===== src/rtl/ace_bus_controller_pkg.sv =====
// ace_pkg: shared definitions for the ACE bus controller.
// Contents:
//   state_t          controller FSM states
//   op_t             which request kind was accepted
//   ARSNOOP_*        read-address snoop encodings (ReadShared, CleanUnique)
//   AWSNOOP_*        write-address snoop encoding (WriteBack)
//   RESP_*           AXI/ACE response codes
//   resp_is_error    true for SLVERR/DECERR
package ace_pkg;

    typedef enum logic [3:0] {
        IDLE,
        RD_ADDR,
        RD_DATA,
        WR_ADDR,
        WR_DATA,
        WR_RESP,
        INV_ADDR,
        INV_DATA,
        DONE
    } state_t;

    typedef enum logic [1:0] {
        OP_READ,
        OP_WRITE,
        OP_INV
    } op_t;

    localparam logic [3:0] ARSNOOP_READ_SHARED  = 4'b0001;
    localparam logic [3:0] ARSNOOP_CLEAN_UNIQUE = 4'b1011;
    localparam logic [2:0] AWSNOOP_WRITE_BACK   = 3'b011;

    localparam logic [1:0] RESP_OKAY   = 2'b00;
    localparam logic [1:0] RESP_EXOKAY = 2'b01;
    localparam logic [1:0] RESP_SLVERR = 2'b10;
    localparam logic [1:0] RESP_DECERR = 2'b11;

    // SLVERR and DECERR both have bit 1 set; OKAY/EXOKAY do not.
    function automatic logic resp_is_error(input logic [1:0] resp);
        return resp[1];
    endfunction

endpackage


===== src/rtl/ace_bus_controller_if.sv =====
// ace_bus_controller_if: ACE channel bundle between the controller and the
// coherent interconnect.
// Channels:
//   AR  araddr/arlen/arsnoop/arvalid -> , <- arready
//   R   <- rdata/rresp/rlast/rvalid , rready/rack ->
//   AW  awaddr/awlen/awsnoop/awvalid -> , <- awready
//   W   wdata/wlast/wvalid -> , <- wready
//   B   <- bresp/bvalid , bready/wack ->
// Modports: master (controller side), slave (interconnect side).
interface ace_bus_controller_if #(
    parameter int ADDR_WIDTH = 32,
    parameter int DATA_WIDTH = 32
);
    logic [ADDR_WIDTH-1:0] araddr;
    logic [7:0]            arlen;
    logic [3:0]            arsnoop;
    logic                  arvalid;
    logic                  arready;

    logic [DATA_WIDTH-1:0] rdata;
    logic [3:0]            rresp;
    logic                  rlast;
    logic                  rvalid;
    logic                  rready;
    logic                  rack;

    logic [ADDR_WIDTH-1:0] awaddr;
    logic [7:0]            awlen;
    logic [2:0]            awsnoop;
    logic                  awvalid;
    logic                  awready;

    logic [DATA_WIDTH-1:0] wdata;
    logic                  wlast;
    logic                  wvalid;
    logic                  wready;

    logic [1:0]            bresp;
    logic                  bvalid;
    logic                  bready;
    logic                  wack;

    modport master (
        output araddr, arlen, arsnoop, arvalid,
        input  arready,
        input  rdata, rresp, rlast, rvalid,
        output rready, rack,
        output awaddr, awlen, awsnoop, awvalid,
        input  awready,
        output wdata, wlast, wvalid,
        input  wready,
        input  bresp, bvalid,
        output bready, wack
    );

    modport slave (
        input  araddr, arlen, arsnoop, arvalid,
        output arready,
        output rdata, rresp, rlast, rvalid,
        input  rready, rack,
        input  awaddr, awlen, awsnoop, awvalid,
        output awready,
        input  wdata, wlast, wvalid,
        output wready,
        output bresp, bvalid,
        input  bready, wack
    );

endinterface


===== src/rtl/ace_bus_controller.sv =====
// ace_bus_controller: turns cache-controller requests into ACE transactions.
//   read_req    -> ReadShared line fill, fill_data assembled beat by beat
//   write_req   -> WriteBack of wb_data
//   invalid_req -> CleanUnique upgrade (single R beat, data discarded)
// Ports:
//   clk, reset (async, active-low)
//   read_req, write_req, invalid_req, req_addr, wb_data  from the cache controller
//   fill_data, ace_ready, ace_error                      back to the cache controller
//   bus                                                  ACE master channels
module ace_bus_controller
    import ace_pkg::*;
#(
    parameter int ADDR_WIDTH = 32,
    parameter int DATA_WIDTH = 32,
    parameter int LINE_WORDS = 4
) (
    input  logic                             clk,
    input  logic                             reset,
    input  logic                             read_req,
    input  logic                             write_req,
    input  logic                             invalid_req,
    input  logic [ADDR_WIDTH-1:0]            req_addr,
    input  logic [LINE_WORDS*DATA_WIDTH-1:0] wb_data,
    output logic [LINE_WORDS*DATA_WIDTH-1:0] fill_data,
    output logic                             ace_ready,
    output logic                             ace_error,
    ace_bus_controller_if.master             bus
);

    localparam int                   CNT_WIDTH = $clog2(LINE_WORDS);
    localparam logic [CNT_WIDTH-1:0] LAST_BEAT = CNT_WIDTH'(LINE_WORDS - 1);
    localparam logic [7:0]           LINE_LEN  = 8'(LINE_WORDS - 1);

    state_t                          state;
    state_t                          state_n;
    op_t                             op_q;
    logic [ADDR_WIDTH-1:0]           addr_q;
    logic [LINE_WORDS*DATA_WIDTH-1:0] line_q;
    logic [LINE_WORDS*DATA_WIDTH-1:0] fill_q;
    logic [CNT_WIDTH-1:0]            cnt;
    logic                            err_q;
    logic                            overflow_q;
    logic                            any_req;

    // Only the error bit of each response is meaningful to this controller.
    logic unused_resp_bits;
    assign unused_resp_bits = ^{bus.rresp[3:2], bus.rresp[0], bus.bresp[0]};

    assign any_req   = read_req | write_req | invalid_req;
    assign fill_data = fill_q;

    // State register; reset abandons any transaction in flight.
    always_ff @(posedge clk or negedge reset) begin
        if (!reset) begin
            state <= IDLE;
        end else begin
            state <= state_n;
        end
    end

    // Next-state and bus outputs. All outputs derive from state (and the
    // latched request), so they are zero in reset and stable while a valid
    // is waiting for its ready.
    always_comb begin
        state_n     = state;
        bus.araddr  = '0;
        bus.arlen   = '0;
        bus.arsnoop = '0;
        bus.arvalid = 1'b0;
        bus.rready  = 1'b0;
        bus.rack    = 1'b0;
        bus.awaddr  = '0;
        bus.awlen   = '0;
        bus.awsnoop = '0;
        bus.awvalid = 1'b0;
        bus.wdata   = '0;
        bus.wlast   = 1'b0;
        bus.wvalid  = 1'b0;
        bus.bready  = 1'b0;
        bus.wack    = 1'b0;
        ace_ready   = 1'b0;
        ace_error   = 1'b0;
        case (state)
            IDLE: begin
                if (write_req)        state_n = WR_ADDR;
                else if (invalid_req) state_n = INV_ADDR;
                else if (read_req)    state_n = RD_ADDR;
            end
            RD_ADDR: begin
                bus.arvalid = 1'b1;
                bus.araddr  = addr_q;
                bus.arlen   = LINE_LEN;
                bus.arsnoop = ARSNOOP_READ_SHARED;
                if (bus.arready) state_n = RD_DATA;
            end
            RD_DATA: begin
                bus.rready = 1'b1;
                if (bus.rvalid && bus.rlast) state_n = DONE;
            end
            WR_ADDR: begin
                bus.awvalid = 1'b1;
                bus.awaddr  = addr_q;
                bus.awlen   = LINE_LEN;
                bus.awsnoop = AWSNOOP_WRITE_BACK;
                if (bus.awready) state_n = WR_DATA;
            end
            WR_DATA: begin
                bus.wvalid = 1'b1;
                bus.wdata  = line_q[int'(cnt)*DATA_WIDTH +: DATA_WIDTH];
                bus.wlast  = (cnt == LAST_BEAT);
                if (bus.wready && cnt == LAST_BEAT) state_n = WR_RESP;
            end
            WR_RESP: begin
                bus.bready = 1'b1;
                if (bus.bvalid) state_n = DONE;
            end
            INV_ADDR: begin
                bus.arvalid = 1'b1;
                bus.araddr  = addr_q;
                bus.arlen   = 8'd0;
                bus.arsnoop = ARSNOOP_CLEAN_UNIQUE;
                if (bus.arready) state_n = INV_DATA;
            end
            INV_DATA: begin
                bus.rready = 1'b1;
                if (bus.rvalid) state_n = DONE;
            end
            DONE: begin
                ace_ready = 1'b1;
                ace_error = err_q;
                bus.rack  = (op_q != OP_WRITE);
                bus.wack  = (op_q == OP_WRITE);
                state_n   = IDLE;
            end
            default: state_n = IDLE;
        endcase
    end

    // Request latch, beat counter, fill line and error tracking. A read that
    // runs past the line without rlast sets overflow_q so extra beats are
    // consumed but never written into fill_q.
    always_ff @(posedge clk or negedge reset) begin
        if (!reset) begin
            op_q       <= OP_READ;
            addr_q     <= '0;
            line_q     <= '0;
            fill_q     <= '0;
            cnt        <= '0;
            err_q      <= 1'b0;
            overflow_q <= 1'b0;
        end else begin
            case (state)
                IDLE: begin
                    if (any_req) begin
                        addr_q     <= req_addr;
                        line_q     <= wb_data;
                        cnt        <= '0;
                        err_q      <= 1'b0;
                        overflow_q <= 1'b0;
                        op_q       <= write_req   ? OP_WRITE :
                                      invalid_req ? OP_INV : OP_READ;
                    end
                end
                RD_DATA: begin
                    if (bus.rvalid) begin
                        if (!overflow_q) begin
                            fill_q[int'(cnt)*DATA_WIDTH +: DATA_WIDTH] <= bus.rdata;
                        end
                        cnt <= cnt + 1'b1;
                        if (resp_is_error(bus.rresp[1:0])) err_q <= 1'b1;
                        if (bus.rlast && cnt != LAST_BEAT) err_q <= 1'b1;
                        if (!bus.rlast && cnt == LAST_BEAT) begin
                            err_q      <= 1'b1;
                            overflow_q <= 1'b1;
                        end
                    end
                end
                WR_DATA: begin
                    if (bus.wready) cnt <= cnt + 1'b1;
                end
                WR_RESP: begin
                    if (bus.bvalid && resp_is_error(bus.bresp)) err_q <= 1'b1;
                end
                INV_DATA: begin
                    if (bus.rvalid && resp_is_error(bus.rresp[1:0])) err_q <= 1'b1;
                end
                default: ;
            endcase
        end
    end

endmodule


===== src/flat_wrapper.sv =====
// flat-port wrapper written by rule: the top's interface ports become plain ports
module ace_bus_controller_flat import ace_pkg::*;
#(
    parameter int ADDR_WIDTH = 32,
    parameter int DATA_WIDTH = 32,
    parameter int LINE_WORDS = 4
)
  (clk, reset, read_req, write_req, invalid_req, req_addr, wb_data, fill_data, ace_ready, ace_error, bus_araddr, bus_arlen, bus_arsnoop, bus_arvalid, bus_arready, bus_rdata, bus_rresp, bus_rlast, bus_rvalid, bus_rready, bus_rack, bus_awaddr, bus_awlen, bus_awsnoop, bus_awvalid, bus_awready, bus_wdata, bus_wlast, bus_wvalid, bus_wready, bus_bresp, bus_bvalid, bus_bready, bus_wack);
  ace_bus_controller_if #(.ADDR_WIDTH(ADDR_WIDTH), .DATA_WIDTH(DATA_WIDTH)) bus_i ();
  input  logic clk;
  input  logic reset;
  input  logic read_req;
  input  logic write_req;
  input  logic invalid_req;
  input  logic [ADDR_WIDTH-1:0] req_addr;
  input  logic [LINE_WORDS*DATA_WIDTH-1:0] wb_data;
  output logic [LINE_WORDS*DATA_WIDTH-1:0] fill_data;
  output logic ace_ready;
  output logic ace_error;
  output wire logic [$bits(bus_i.araddr)-1:0] bus_araddr;
  output wire logic [$bits(bus_i.arlen)-1:0] bus_arlen;
  output wire logic [$bits(bus_i.arsnoop)-1:0] bus_arsnoop;
  output wire logic [$bits(bus_i.arvalid)-1:0] bus_arvalid;
  input wire logic [$bits(bus_i.arready)-1:0] bus_arready;
  input wire logic [$bits(bus_i.rdata)-1:0] bus_rdata;
  input wire logic [$bits(bus_i.rresp)-1:0] bus_rresp;
  input wire logic [$bits(bus_i.rlast)-1:0] bus_rlast;
  input wire logic [$bits(bus_i.rvalid)-1:0] bus_rvalid;
  output wire logic [$bits(bus_i.rready)-1:0] bus_rready;
  output wire logic [$bits(bus_i.rack)-1:0] bus_rack;
  output wire logic [$bits(bus_i.awaddr)-1:0] bus_awaddr;
  output wire logic [$bits(bus_i.awlen)-1:0] bus_awlen;
  output wire logic [$bits(bus_i.awsnoop)-1:0] bus_awsnoop;
  output wire logic [$bits(bus_i.awvalid)-1:0] bus_awvalid;
  input wire logic [$bits(bus_i.awready)-1:0] bus_awready;
  output wire logic [$bits(bus_i.wdata)-1:0] bus_wdata;
  output wire logic [$bits(bus_i.wlast)-1:0] bus_wlast;
  output wire logic [$bits(bus_i.wvalid)-1:0] bus_wvalid;
  input wire logic [$bits(bus_i.wready)-1:0] bus_wready;
  input wire logic [$bits(bus_i.bresp)-1:0] bus_bresp;
  input wire logic [$bits(bus_i.bvalid)-1:0] bus_bvalid;
  output wire logic [$bits(bus_i.bready)-1:0] bus_bready;
  output wire logic [$bits(bus_i.wack)-1:0] bus_wack;
  assign bus_araddr = bus_i.araddr;
  assign bus_arlen = bus_i.arlen;
  assign bus_arsnoop = bus_i.arsnoop;
  assign bus_arvalid = bus_i.arvalid;
  assign bus_i.arready = bus_arready;
  assign bus_i.rdata = bus_rdata;
  assign bus_i.rresp = bus_rresp;
  assign bus_i.rlast = bus_rlast;
  assign bus_i.rvalid = bus_rvalid;
  assign bus_rready = bus_i.rready;
  assign bus_rack = bus_i.rack;
  assign bus_awaddr = bus_i.awaddr;
  assign bus_awlen = bus_i.awlen;
  assign bus_awsnoop = bus_i.awsnoop;
  assign bus_awvalid = bus_i.awvalid;
  assign bus_i.awready = bus_awready;
  assign bus_wdata = bus_i.wdata;
  assign bus_wlast = bus_i.wlast;
  assign bus_wvalid = bus_i.wvalid;
  assign bus_i.wready = bus_wready;
  assign bus_i.bresp = bus_bresp;
  assign bus_i.bvalid = bus_bvalid;
  assign bus_bready = bus_i.bready;
  assign bus_wack = bus_i.wack;
  ace_bus_controller #(.ADDR_WIDTH(ADDR_WIDTH), .DATA_WIDTH(DATA_WIDTH), .LINE_WORDS(LINE_WORDS)) u_core (.clk(clk), .reset(reset), .read_req(read_req), .write_req(write_req), .invalid_req(invalid_req), .req_addr(req_addr), .wb_data(wb_data), .fill_data(fill_data), .ace_ready(ace_ready), .ace_error(ace_error), .bus(bus_i));
endmodule

===== config.mk =====
export PLATFORM = ihp-sg13g2
export DESIGN_NAME = ace_bus_controller_flat
export DESIGN_NICKNAME = d
export VERILOG_FILES = /design/src/rtl/ace_bus_controller_pkg.sv /design/src/rtl/ace_bus_controller_if.sv /design/src/rtl/ace_bus_controller.sv /design/src/flat_wrapper.sv
export SDC_FILE = /design/constraint.sdc
export NUM_CORES = 1
export LEC_CHECK = 0
export ABC_AREA = 1
export BUFFER_PORTS_ARGS = -buffer_cell sg13g2_buf_2
export CORE_MARGIN = 20
export CORE_UTILIZATION = 29
export CTS_CLUSTER_SIZE = 7
export DETAILED_ROUTE_END_ITERATION = 12
export HOLD_SLACK_MARGIN = 0.06
export PLACE_DENSITY = 0.52
export SYNTH_ARGS = -nofsm -noshare
export SYNTH_HDL_FRONTEND = slang
export SYNTH_SLANG_ARGS = --single-unit
export TNS_END_PERCENT = 10

===== constraint.sdc =====
create_clock -name clk -period 3.5 [get_ports clk]
set_clock_uncertainty 0.1 [all_clocks]
set_input_delay 0.175 -clock clk [delete_from_list [all_inputs] [get_ports clk]]
set_output_delay 0.175 -clock clk [all_outputs]
set_load 0.01 [all_outputs]

Yosys cells after proc, flatten, opt, wreduce, memory -nomap -nowiden
Cells that the tools add are included.
{"block": "word_totals", "elab_cells": 108, "mem_count": 0, "inputBits": 209, "register_bits": 298, "out_inout_bits": 257, "ram_bits": 0, "latchBits": 0, "rom_bits": 0}
{"block": "op_classes", "mul": 0, "bitwise": 3, "muxes": 46, "n_reduce_logical": 19, "add_sub_neg": 2, "shift": 3, "order_cmp": 0, "div_mod_pow": 0, "eq_ne": 27}
{"operator": "$bwmux W128", "count": 1}
{"operator": "$shift A32 B33 Y128 const A", "count": 1}
{"operator": "$shiftx A128 B8 Y32", "count": 1}
{"operator": "$shiftx A32 B33 Y128", "count": 1}
{"operator": "$mux W32", "count": 3}
{"operator": "$mux W4", "count": 10}
{"operator": "$neg A7 Y33", "count": 1}
{"operator": "$pmux W4 S8", "count": 1}
{"operator": "$mux W1", "count": 19}
{"operator": "$eq A4 B3 Y1 const B", "count": 4}
{"operator": "$mux W2", "count": 8}
{"operator": "$ne A2 B2 Y1 const B", "count": 8}
{"operator": "$ne A2 B1 Y1 const B", "count": 7}
{"operator": "$eq A4 B2 Y1 const B", "count": 2}
{"operator": "$pmux W4 S2", "count": 1}
{"operator": "$reduce_and A4 Y1", "count": 2}
{"operator": "$reduce_and A8 Y1", "count": 1}
{"operator": "$logic_and A1 B1 Y1", "count": 6}
{"operator": "$pmux W2 S3", "count": 1}
{"operator": "$reduce_and A6 Y1", "count": 1}
{"operator": "$eq A4 B1 Y1 const B", "count": 1}
{"operator": "$eq A4 B4 Y1 const B", "count": 1}
{"operator": "$logic_not A4 Y1", "count": 1}
{"operator": "$ne A4 B2 Y1 const B", "count": 1}
{"operator": "other kinds (15)", "count": 17}

Logic depth before layout (Yosys ltp)
Gate-level depths: netlist (run 1).
{"block": "depth", "depth_word": 6, "mapped_depth": 11, "mapped_depth_nobuf": 10}

Worst setup path after synthesis (run 1)
No wires, ideal clock.
{"block": "synth_timing", "kind": "reg2out", "start": "register u_core.state[2]", "end": "output port bus_arsnoop[0]", "path_buffers": 3, "arrival_ns": 0.913, "path_stages_with_launch": 10, "t_required_ns": 3.225, "slack_ns": 2.312, "cell_sequence": "dfrbpq_1 inv_1 nor2_2 nand3_1 inv_1 nor2_1 buf_2 buf_1 inv_1 buf_1"}
{"block": "synth_via", "elab_chain_cells": 2, "elab_cells_between_ends": 3, "classes_between": "2 x eq/ne; 1 x mux"}
{"element": "start, declared", "line_no": "ace_bus_controller.sv:34", "source": "state_t state;"}
{"element": "start signal, assigned", "line_no": "ace_bus_controller.sv:57", "source": "state <= state_n;"}
{"element": "$eq A4 B3 Y1 or $eq A4 B1 Y1 (tied branches)", "line_no": "ace_bus_controller.sv:83", "source": "case (state)"}
{"element": "$pmux W4 S2 *", "line_no": "ace_bus_controller.sv:83"}
{"element": "end, declared", "line_no": "flat_wrapper.sv:22", "source": "output wire logic [$bits(bus_i.arsnoop)-1:0] bus_arsnoop;"}
Mark *: on every way between the ends. The rest lies on a longest branch, timed or not.

Worst setup path in the final report (run 1)
{"block": "layout_timing", "start": "register u_core.state[1]", "end": "output port bus_araddr[27]"}
{"block": "layout_via", "elab_chain_cells": 3, "elab_cells_between_ends": 4, "classes_between": "2 x eq/ne; 1 x mux; 1 x reduce/logical"}
{"element": "$eq A4 B1 Y1 or $eq A4 B3 Y1 (tied branches)", "line_no": "ace_bus_controller.sv:83"}
{"element": "$reduce_or A2 Y1 (no source line) *"}
{"element": "$mux W32 *", "line_no": "ace_bus_controller.sv:83"}
{"element": "end, declared", "line_no": "flat_wrapper.sv:20", "source": "output wire logic [$bits(bus_i.araddr)-1:0] bus_araddr;"}
Marks and branches as above.

==> results.md, run 1 <==
- Cells traversed along the worst timing path: buf_1 -> inv_1 -> nand3_1 -> inv_1 -> nor2_1 -> buf_1 -> buf_1 -> buf_1 -> nor2_1 -> buf_2
- Num Clock Sinks: 298
- Layout overhead on the synthesized area: 40.6%
- Biggest cell delay along the critical path: 0.30 ns
- Number of setup violations in the final report: 0
- Synthesized cell area: 23700 um2
- Worst rel slew slack: 83.4%
- Top delay family on crit path: buffers and inverters
- Via density per instance: 5.66
- Post-synthesis instance total: 1186
- Global-route wire length before repair: 94600 um
- TritonCTS clock tree: built
- Area of the die: 106000 um2
- Number of antenna violations at the first check in global routing: 0
- Max-fanout violation count: 0
- Arrival time worst endpoint: 1.90 ns
- Critical Path Source Type: register
- Overall track demand over capacity in global routing: 7.84%
- Worst hold start: bus_arready
- Worst-case clock buffer depth: 3
- Vias in the first global route: 12200
- Number of nets at the end of the flow: 2157
- Total number of vias: 11000
- Leakage power figure: 3190 nW
- Post-route DRC violation count: 0
- End of the worst hold path: u_core.state[3]
- Endpoint type of the worst setup path: output port
- Most common cell after layout, fill and taps aside: buf_2
- Number of CTS-inserted buffers: 52
- Endpoint of the lowest-slack register-to-register path: u_core.fill_data[15]
- Max-slew violation total from the final report: 0
- Clk slew on worst S/H paths: 0.02 ns
- Cell at the root of the clock tree: buf_16
- Antenna fix cells: 0
- Share of the core filled with cells in the final layout: 41.7%
- Level count of the clock H-tree: 3
- Post-synthesis sequential element count: 298
- Primary FF master, synth: dfrbpq_1
- DR WL/cell: 33.3 um
- Fmax achieved: 461 MHz
- Total grt overflow: 0
- Total negative setup slack: 0 ns
- Antenna violation net count after detailed routing: 0
- DRT iter0 DRCs: 482
- Final hold viol count: 0
- RSZ-0062 raised after global routing: false
- Final weighted congestion in routability-driven placement: 0.628
- Worst-Skew Late Latency: 0.28 ns
- R2R setup slack: 1.56 ns
- Class of the most critical setup path: reg -> out
- Number of top-level pins: 466
- Yosys Warn Count: 1
- Port Buffer Count: 447
- Number of cells on the worst reg-to-reg path: 8
- Required time worst endpoint: 3.22 ns
- Worst setup slack before clock tree synthesis: 1.53 ns
- Fin crit period: 2.17 ns
- Maximum number of pins on one net before global-route repair: 9
- Core region area: 79900 um2
- Class of the tightest hold or removal check: in -> reg
- Average footprint of a synthesized cell: 20.0 um2
- Total of max-cap violations: 0
- Critical path fanouts, max: 8
- Minimum setup slack in the final design: 1.33 ns
- Pre-Repair DR Iteration Count: 4
- Tap cell count: 0
- Status: completed
- Library cells used by synthesis: 25
- Detailed placer's ending HPWL: 50800 um
- Pwr Density: 432 nW/um2
- Initial Util: 29.7%
- Slew at the pin closest to its max-slew limit: 0.417 ns
- Worst R2R Start: u_core.state[2]
- Cell seen most often among critical-path stages: buf_1
- Die height: 326 um
- Portion of the post-synthesis area used by sequential elements: 61.6%
- Total buffers and inverters traversed by the critical path: 7
- Commonest cells after routing, fill and taps aside: buf_2 (448), dfrbpq_1 (298), dlygate4sd3_1 (195)
- Resized cells post-CTS: 0
- Routed Wire Length: 65000 um
- Cell with the largest stage delay on the worst path: nor2_1
- Maximum VDD drop: 15.5 mV
- Hold path depth: 5
- Overall die width: 326 um
- Post-route fraction of the period consumed by the critical path: 62.0%
- Site row count: 74
- Share of layout cells above drive strength 1: 26.6%
synth_stat cells (6+ instances only):
cell	instances	area, um2
buf_8	37	873
nand3_1	11	99.8
buf_4	13	189
nor2b_1	6	54.4
buf_1	40	290
nand2_1	156	1130
dfrbpq_1	298	14600
o21ai_1	135	1220
a21oi_1	66	599
inv_1	83	452
mux2_1	129	2340
nor2_1	115	835
buf_2	9	81.6
a22oi_1	64	694
repair_timing:
action,CTS,global route
hold buffers,195,0
setup buffers,0,0
endpoints found under the hold margin,291,0
sequential cells by signal (all words and copies together) (netlist names):
signal             flops
u_core.fill_data     128
u_core.line_q        128
u_core.addr_q         32
u_core.state           4
u_core.cnt             2
u_core.op_q            2
u_core.err_q           1
u_core.overflow_q      1
worst max-delay path by stage:
stage	startpoint	to	slack (ns)	cells after the start
3_3_place_gp	u_core.state[2]	u_core.fill_data[16]	1.56	8
5_1_grt	u_core.state[1]	bus_araddr[27]	1.08	10
3_5_place_dp	u_core.state[1]	u_core.line_q[122]	1.53	9
2_1_floorplan	u_core.state[2]	bus_arsnoop[0]	2.31	9
4_1_cts	u_core.state[1]	bus_araddr[15]	1.27	10
6_report	u_core.state[1]	bus_araddr[27]	1.33	10
cells by family after synthesis:
group	after synthesis	share of synthesized area, %
simple gates	307	9.78
buf+inv	186	8.09
mux	129	9.88
compound gates	265	10.6
other cells	1	0.0306
flops	298	61.6
cell type report:
class | count | area (um2)
Inverter | 87 | 484
Fill cell | 4758 | 46600
Sequential cell | 298 | 14600
Timing Repair Buffer | 794 | 8350
Multi-Input combinational cell | 701 | 7180
Tie cell | 14 | 102
Clock buffer | 58 | 2610
where the power goes:
group          switching [mW]  total (mW)  internal [mW]
clock network            1.11        3.49           2.38
registers               0.508        7.27           6.76
logic                    1.84        3.64           1.79
total                    3.45        14.4           10.9
worst reg2reg max path, delay by kind of cell, from the launching register on:
| kind | cells | stage delay, ns |
|---|---|---|
| and+or+nand+nor | 4 | 0.85 |
| buffers and inverters | 3 | 0.53 |
| DFF | 1 | 0.21 |
| AOI/OAI and AO/OA | 1 | 0.11 |
per-stage QoR:
step	cell area, um2	hold WS (ns)	std cells	total power [mW]
detailed placement	27500	0.179	1699	10.8
finish	33300	0.132	1952	14.4
global placement	27500	0.176	1699	10.7
global route	33300	0.119	1952	15.0
floorplan	23800	0.163	1199	9.48
CTS	33300	0.0887	1952	14.5
routing by layer:
layer   GRT usage [%]  part of all wire (%)  routed length, um  vias to the layer above
Metal5              0                     0                  0                        -
Metal3           13.9                    50              32400                      126
Metal1              -                     -                  -                     5704
Metal4         0.0518                   1.7               1110                        0
Metal2           17.7                    48              31400                     5210
Power figures use the tool's default switching activity.
==> inputs of run 2 (changes only) <==
==> constraint.sdc (replaced) <==
create_clock -name clk -period 2.27 [get_ports clk]
set_clock_uncertainty 0.1 [all_clocks]
set_input_delay 0.1135 -clock clk [delete_from_list [all_inputs] [get_ports clk]]
set_output_delay 0.1135 -clock clk [all_outputs]
set_load 0.01 [all_outputs]
==> run 2 against run 1 <==
  * Die area stayed put
  * Critical endpoint is now bus_araddr[24]
  * Via count grew 0.21%
  * Core utilization is 0.37 points higher
  * Sequential cell count unchanged
  * Final cell count rose by 1.5%
  * Global-route usage is 0.15 points higher
  * Total power grew 55%
  * Highest routed layer unchanged
==> results.md, run 2 (synthesized netlist as in run 1, its figures left out) <==
- Port Buffer Count: 447 (unchanged)
- Cell at the root of the clock tree: buf_16 (unchanged)
- Tap cell count: 0 (unchanged)
- Layout overhead on the synthesized area: 41.8% (was 40.6%)
- Total number of vias: 11100 (was 11000)
- Via density per instance: 5.58 (was 5.66)
- Max-fanout violation count: 0 (unchanged)
- Global-route wire length before repair: 96200 um (was 94600 um)
- Top delay family on crit path: buffers and inverters (unchanged)
- Final weighted congestion in routability-driven placement: 0.632 (was 0.628)
- Number of buffers added for setup after CTS: 0 (unchanged)
- Worst-case clock buffer depth: 3 (unchanged)
- Commonest cells after routing, fill and taps aside: buf_2 (460), dfrbpq_1 (298), dlygate4sd3_1 (199) (was buf_2 (448), dfrbpq_1 (298), dlygate4sd3_1 (195))
- Core region area: 79900 um2 (unchanged)
- Die height: 326 um (unchanged)
- Overall die width: 326 um (unchanged)
- Site row count: 74 (unchanged)
- Final hold viol count: 0 (unchanged)
- Critical path fanouts, max: 8 (unchanged)
- Number of top-level pins: 466 (unchanged)
- Slew at the pin closest to its max-slew limit: 0.395 ns (was 0.417 ns)
- Initial Util: 29.7% (unchanged)
- Number of nets at the end of the flow: 2186 (was 2157)
- Detailed placer's ending HPWL: 51600 um (was 50800 um)
- Overall track demand over capacity in global routing: 7.99% (was 7.84%)
- Leakage power figure: 3190 nW (about the same)
- Level count of the clock H-tree: 3 (unchanged)
- Total buffers and inverters traversed by the critical path: 6 (was 7)
- Number of standard cells in the layout, taps in and fillers out: 1981 (was 1952)
- Max-slew violation total from the final report: 0 (unchanged)
- Cell with the largest stage delay on the worst path: dfrbpq_1 (was nor2_1)
- Pre-Repair DR Iteration Count: 4 (unchanged)
- Maximum VDD drop: 9.61 mV (was 15.5 mV)
- Num Clock Sinks: 298 (unchanged)
- Total of max-cap violations: 0 (unchanged)
- Antenna violation net count after detailed routing: 0 (unchanged)
- Dpl cells: 1724 (was 1699)
- Worst rel slew slack: 84.2% (was 83.4%)
- Maximum number of pins on one net before global-route repair: 9 (unchanged)
- Area of the die: 106000 um2 (unchanged)
- DR WL/cell: 33.4 um (was 33.3 um)
- Class of the tightest hold or removal check: in -> reg (unchanged)
- Most common cell after layout, fill and taps aside: buf_2 (unchanged)
- Required time worst endpoint: 2.06 ns (was 3.22 ns)
- Number of CTS-inserted buffers: 52 (unchanged)
- Pwr Density: 663 nW/um2 (was 432 nW/um2)
- Count of hold-fix buffers inserted at cts: 199 (was 195)
- Endpoint type of the worst setup path: output port (unchanged)
- Routed Wire Length: 66200 um (was 65000 um)
- DRT iter0 DRCs: 429 (was 482)
- Clk slew on worst S/H paths: 0.03 ns (was 0.02 ns)
- Cells traversed along the worst timing path: buf_1 -> nand3_1 -> inv_1 -> nor2_1 -> buf_1 -> buf_1 -> buf_1 -> nor2_1 -> buf_2 (was buf_1 -> inv_1 -> nand3_1 -> inv_1 -> nor2_1 -> buf_1 -> buf_1 -> buf_1 -> nor2_1 -> buf_2)
- Cell seen most often among critical-path stages: buf_1 (unchanged)
- Number of antenna violations at the first check in global routing: 0 (unchanged)
- Total grt overflow: 0 (unchanged)
- Fin crit period: 1.89 ns
- TritonCTS clock tree: built (unchanged)
- Arrival time worst endpoint: 1.67 ns (was 1.90 ns)
- Resized cells post-CTS: 0 (unchanged)
- Status: completed (unchanged)
- Biggest cell delay along the critical path: 0.22 ns (was 0.30 ns)
- Worst-Skew Late Latency: 0.27 ns (was 0.28 ns)
- Vias in the first global route: 12300 (was 12200)
- Class of the most critical setup path: reg -> out (unchanged)
- Post-route DRC violation count: 0 (unchanged)
- Share of layout cells above drive strength 1: 26.9% (was 26.6%)
- RSZ-0062 raised after global routing: false (unchanged)
- Number of setup violations in the final report: 0 (unchanged)
- Post-route fraction of the period consumed by the critical path: 83.1%
- Antenna fix cells: 0 (unchanged)
- Total negative setup slack: 0 ns (unchanged)
- Critical Path Source Type: register (unchanged)
- Fmax achieved: 530 MHz
## run 2: changes by cell type in the layout (fill, tap and decap cells not counted)
cell           delta
buf_8             +1
dlygate4sd3_1     +4
buf_2            +12
buf_1            +11
buf_4             +1
## run 2: per-layer routing
metal	GRT usage, %	share of wire (%)	wire length [um]
Metal5	0	0	0
Metal2	17.4	48	31900
Metal3	14.6	50	33400
Metal4	0.203	1.4	943
## run 2: path summary, 6_finish.rpt
| check | startpoint | to | slack, ns | depth (start not counted) |
|---|---|---|---|---|
| setup / recovery | u_core.state[1] | bus_araddr[24] | 0.38 | 9 |
| hold / removal | bus_rvalid | u_core.err_q | 0.14 | 6 |
| setup reg to reg | u_core.state[2] | u_core.fill_data[54] | 0.44 | 7 |
| hold reg to reg | u_core.err_q | u_core.err_q | 0.18 | 2 |
| max in group asynchronous | reset | u_core.line_q[47] | 0.98 | 6 |
| min in group asynchronous | reset | u_core.line_q[102] | 0.39 | 2 |
## run 2: layout make-up
| class | count | area (um2) |
|---|---|---|
| clock buffer | 58 | 2610 |
| fill | 4710 | 46300 |
| inverter | 87 | 484 |
| multi-input combinational | 701 | 7180 |
| sequential | 298 | 14600 |
| tie | 14 | 102 |
| timing repair buffer | 823 | 8640 |
## run 2: report_power, final
group	internal, mW	total [mW]	switching [mW]
registers	10.4	11.2	0.810
logic	2.82	5.67	2.85
clock network	3.68	5.37	1.70
## run 2: worst register-to-register path, stage delays in order (launching register included)
cell,delay [ns]
dfrbpq_1,0.21
nor2_2,0.12
nand3_1,0.24
nor3_2,0.20
nand2_1,0.34
buf_1,0.20
buf_1,0.17
o21ai_1,0.11
## run 2: per-stage QoR
| stage | power (mW) | setup slack, ns | hold slack, ns | instance area [um2] | util, % |
|---|---|---|---|---|---|
| CTS | 22.4 | 0.318 | 0.0947 | 33600 | 42.1 |
| floorplan | 14.6 | 1.14 | 0.111 | 23800 | - |
| global placement | 16.7 | 0.435 | 0.178 | 27800 | 34.7 |
| finish | 22.3 | 0.383 | 0.137 | 33600 | 42.1 |
| detailed placement | 16.7 | 0.340 | 0.181 | 27800 | 34.7 |
| global route | 23.3 | 0.159 | 0.163 | 33600 | 42.1 |
==> inputs of run 3 (changes only) <==
--- a/config.mk
+++ b/config.mk
@@ -5,7 +5,7 @@
 export SDC_FILE = /design/constraint.sdc
 export NUM_CORES = 1
 export LEC_CHECK = 0
-export ABC_AREA = 1
+export ABC_AREA = 0
 export BUFFER_PORTS_ARGS = -buffer_cell sg13g2_buf_2
 export CORE_MARGIN = 20
 export CORE_UTILIZATION = 29
==> constraint.sdc (replaced) <==
create_clock -name clk -period 1.9 [get_ports clk]
set_clock_uncertainty 0.1 [all_clocks]
set_input_delay 0.095 -clock clk [delete_from_list [all_inputs] [get_ports clk]]
set_output_delay 0.095 -clock clk [all_outputs]
set_load 0.01 [all_outputs]
==> run 3 against run 2 <==
  * Worst setup slack worse by 0.21 ns
  * Core utilization grew 0.97 points
  * Via count is 15% lower
  * Worst hold slack got worse by 0.033 ns
  * Design area grew 2.1%
  * Register-to-register slack worse by 0.24 ns
  * Final cell count shrank 15%
  * Wire length decreased by 5.4%
  * Non-clock buffer count fell by 29
  * Sequential cell count did not move
  * Largest cell class unchanged
==> results.md, run 3 <==
- Status: completed (unchanged)
- Arrival time worst endpoint: 1.54 ns (was 1.67 ns)
- Dpl cells: 1416 (was 1724)
- Final hold viol count: 0 (unchanged)
- Vias in the first global route: 10700 (was 12300)
- Via density per instance: 5.59 (was 5.58)
- Portion of the post-synthesis area used by sequential elements: 61.8% (was 61.6%)
- Core region area: 79800 um2 (was 79900 um2)
- Worst rel slew slack: 85.0% (was 84.2%)
- Endpoint type of the worst setup path: output port (unchanged)
- Layout overhead on the synthesized area: 45.3% (was 41.8%)
- Tap cell count: 0 (unchanged)
- Top cell type by total area after synthesis: dfrbpq_1 (unchanged)
- Cell types occupying the most area after synthesis: dfrbpq_1 (62%), mux2_1 (22%), mux4_1 (5.2%) (was dfrbpq_1 (62%), mux2_1 (9.9%), o21ai_1 (5.2%))
- Slew at the pin closest to its max-slew limit: 0.375 ns (was 0.395 ns)
- RSZ-0062 raised after global routing: false (unchanged)
- Global-route wire length before repair: 89900 um (was 96200 um)
- Yosys Warn Count: 1 (unchanged)
- Level count of the clock H-tree: 3 (unchanged)
- Antenna fix cells: 0 (unchanged)
- Total number of vias: 9361 (was 11100)
- Total power after layout: 27.4 mW (was 22.3 mW)
- Number of top-level pins: 466 (unchanged)
- Number of nets at the end of the flow: 1880 (was 2186)
- Total grt overflow: 0 (unchanged)
- Fmax achieved: 577 MHz
- Total of max-cap violations: 0 (unchanged)
- DR WL/cell: 37.4 um (was 33.4 um)
- Fin crit period: 1.73 ns
- Pwr Density: 799 nW/um2 (was 663 nW/um2)
- Class of the tightest hold or removal check: in -> reg (unchanged)
- Number of antenna violations at the first check in global routing: 0 (unchanged)
- Overall die width: 325 um (was 326 um)
- Post-route fraction of the period consumed by the critical path: 91.1%
- Most common cell after layout, fill and taps aside: buf_2 (unchanged)
- Synth top area share: 61.8% (was 61.6%)
- Worst-Skew Late Latency: 0.28 ns (was 0.27 ns)
- Class of the most critical setup path: reg -> out (unchanged)
- Cell types with the highest counts after synthesis: dfrbpq_1 (298), mux2_1 (292), and2_1 (98) (was dfrbpq_1 (298), nand2_1 (156), o21ai_1 (135))
- Num Clock Sinks: 298 (unchanged)
- Fillcell total: 4515 (was 4710)
- Final weighted congestion in routability-driven placement: 0.614 (was 0.632)
- Antenna violation net count after detailed routing: 0 (unchanged)
- Post-route worst hold slack: 0.104 ns (was 0.137 ns)
- Critical Path Source Type: register (unchanged)
- TritonCTS clock tree: built (unchanged)
- Pre-Repair DR Iteration Count: 4 (unchanged)
- Overall track demand over capacity in global routing: 7.56% (was 7.99%)
- Maximum number of pins on one net before global-route repair: 9 (unchanged)
- Routed wl Metal3: 31200 um (was 33400 um)
- Critical path fanouts, max: 8 (unchanged)
- Commonest cells after routing, fill and taps aside: buf_2 (468), dfrbpq_1 (298), mux2_1 (292) (was buf_2 (460), dfrbpq_1 (298), dlygate4sd3_1 (199))
- Die height: 325 um (was 326 um)
- Initial Util: 29.6% (was 29.7%)
- DRT iter0 DRCs: 288 (was 429)
- Sequential cell area: 14600 um2 (unchanged)
- Worst-case clock buffer depth: 3 (unchanged)
- Number of setup violations in the final report: 0 (unchanged)
- Minimum setup slack in the final design: 0.168 ns (was 0.383 ns)
- Primary FF master, synth: dfrbpq_1 (unchanged)
- Post-route DRC violation count: 0 (unchanged)
- Area of the die: 106000 um2 (about the same)
- Synthesized cell area: 23600 um2 (was 23700 um2)
- Footprint of the multi-input gates: 8200 um2 (was 7180 um2)
- Required time worst endpoint: 1.70 ns (was 2.06 ns)
- Worst setup slack before clock tree synthesis: 0.0629 ns (was 0.340 ns)
- Post-synthesis instance total: 890 (was 1186)
- Most used standard cell by instance count after synthesis: dfrbpq_1 (unchanged)
- Cell at the root of the clock tree: buf_16 (unchanged)
- Site row count: 74 (unchanged)
- Routed wl Metal4: 591 um (was 943 um)
- Average footprint of a synthesized cell: 26.5 um2 (was 20.0 um2)
- Share of layout cells above drive strength 1: 33.5% (was 26.9%)
- Detailed placer's ending HPWL: 49100 um (was 51600 um)
- Port Buffer Count: 447 (unchanged)
- Number of CTS-inserted buffers: 52 (unchanged)
- Library cells used by synthesis: 32 (was 25)
- Maximum VDD drop: 11.8 mV (was 9.61 mV)
- Max-slew violation total from the final report: 0 (unchanged)
- Max-fanout violation count: 0 (unchanged)
- Clk slew on worst S/H paths: 0.03 ns (about the same)
- Routed Wire Length: 62700 um (was 66200 um)
- Leakage power figure: 3180 nW (was 3190 nW)
- DRT Metal2 WL: 30800 um (was 31900 um)
- Post-synthesis sequential element count: 298 (unchanged)
- Number of standard cells in the layout, taps in and fillers out: 1675 (was 1981)
- Total negative setup slack: 0 ns (unchanged)
-- run 3: cell types whose count changed after synthesis, moves of 6 or more --
cell / previous run / this run
mux2_1: 129 / 292
nand2_1: 156 / 5
o21ai_1: 135 / 6
nor2_1: 115 / 13
and2_1: 1 / 98
inv_1: 83 / 9
a22oi_1: 64 / 2
a21oi_1: 66 / 8
mux4_1: 0 / 32
buf_8: 37 / 6
buf_2: 9 / 29
nand3_1: 11 / 1
buf_4: 13 / 7
nor3_1: 4 / 10
-- run 3: worst max-delay path, cell delays in order, from the launching register on --
cell,delay [ns]
dfrbpq_1,0.26
buf_1,0.19
nand2_1,0.13
nor2_2,0.11
buf_1,0.18
buf_2,0.15
buf_1,0.12
buf_2,0.11
-- run 3: logic make-up after synthesis --
logic type                share of synthesized area, %
muxes                                             27.6
DFF                                               61.8
and+or+nand+nor                                   6.10
buffers and inverters                             3.52
AOI/OAI and AO/OA                                0.806
xor gates and xnor gates                         0.184
other                                           0.0307
-- run 3: cell type report --
type,instances,area share [%]
Timing Repair Buffer,794,25.5
Inverter,9,0.148
Sequential cell,298,42.5
Multi-Input combinational cell,502,23.9
Clock buffer,58,7.60
Tie cell,14,0.296
-- run 3: final timing paths --
path                                        end              start  cells past startpoint  slack [ns]
max in group asynchronous  u_core.fill_data[69]              reset                      4        1.02
setup / recovery                   bus_awlen[1]    u_core.state[1]                      7        0.17
hold / removal                     u_core.err_q       bus_rresp[1]                      5        0.10
min in group asynchronous     u_core.addr_q[14]              reset                      2        0.11
hold reg to reg               u_core.overflow_q  u_core.overflow_q                      2        0.20
setup reg to reg                 u_core.op_q[1]    u_core.state[2]                      6        0.20
-- run 3: per-layer routing --
layer   share of wire, %  global-route usage, %  vias up
Metal1                 -                      -     4962
Metal2                49                   16.8     4340
Metal3                50                   13.6       59
Metal4              0.94                  0.180        0
Metal5                 0                      0        -
-- run 3: through the flow --
stage / util, % / area, um2
2_1_floorplan: - / 23700
3_3_place_gp: 35.6 / 28400
3_5_place_dp: 35.6 / 28400
4_1_cts: 43.0 / 34300
5_1_grt: 43.0 / 34300
6_report: 43.0 / 34300
-- run 3: repair_timing --
| action | CTS | global route |
|---|---|---|
| hold buffers | 200 | 0 |
| gates resized for setup | 4 | 8 |
| setup buffers | 0 | 1 |
| endpoints found under the setup margin | 48 | 67 |
| endpoints found under the hold margin | 297 | 0 |
| pin swaps | 0 | 1 |
-- run 3: report_power, final --
part | total [mW] | switching (mW) | internal (mW)
Combinational | 7.53 | 2.91 | 4.62
Clock | 6.40 | 2.01 | 4.39
Sequential | 13.5 | 1.08 | 12.4
Total | 27.4 | 6.00 | 21.4
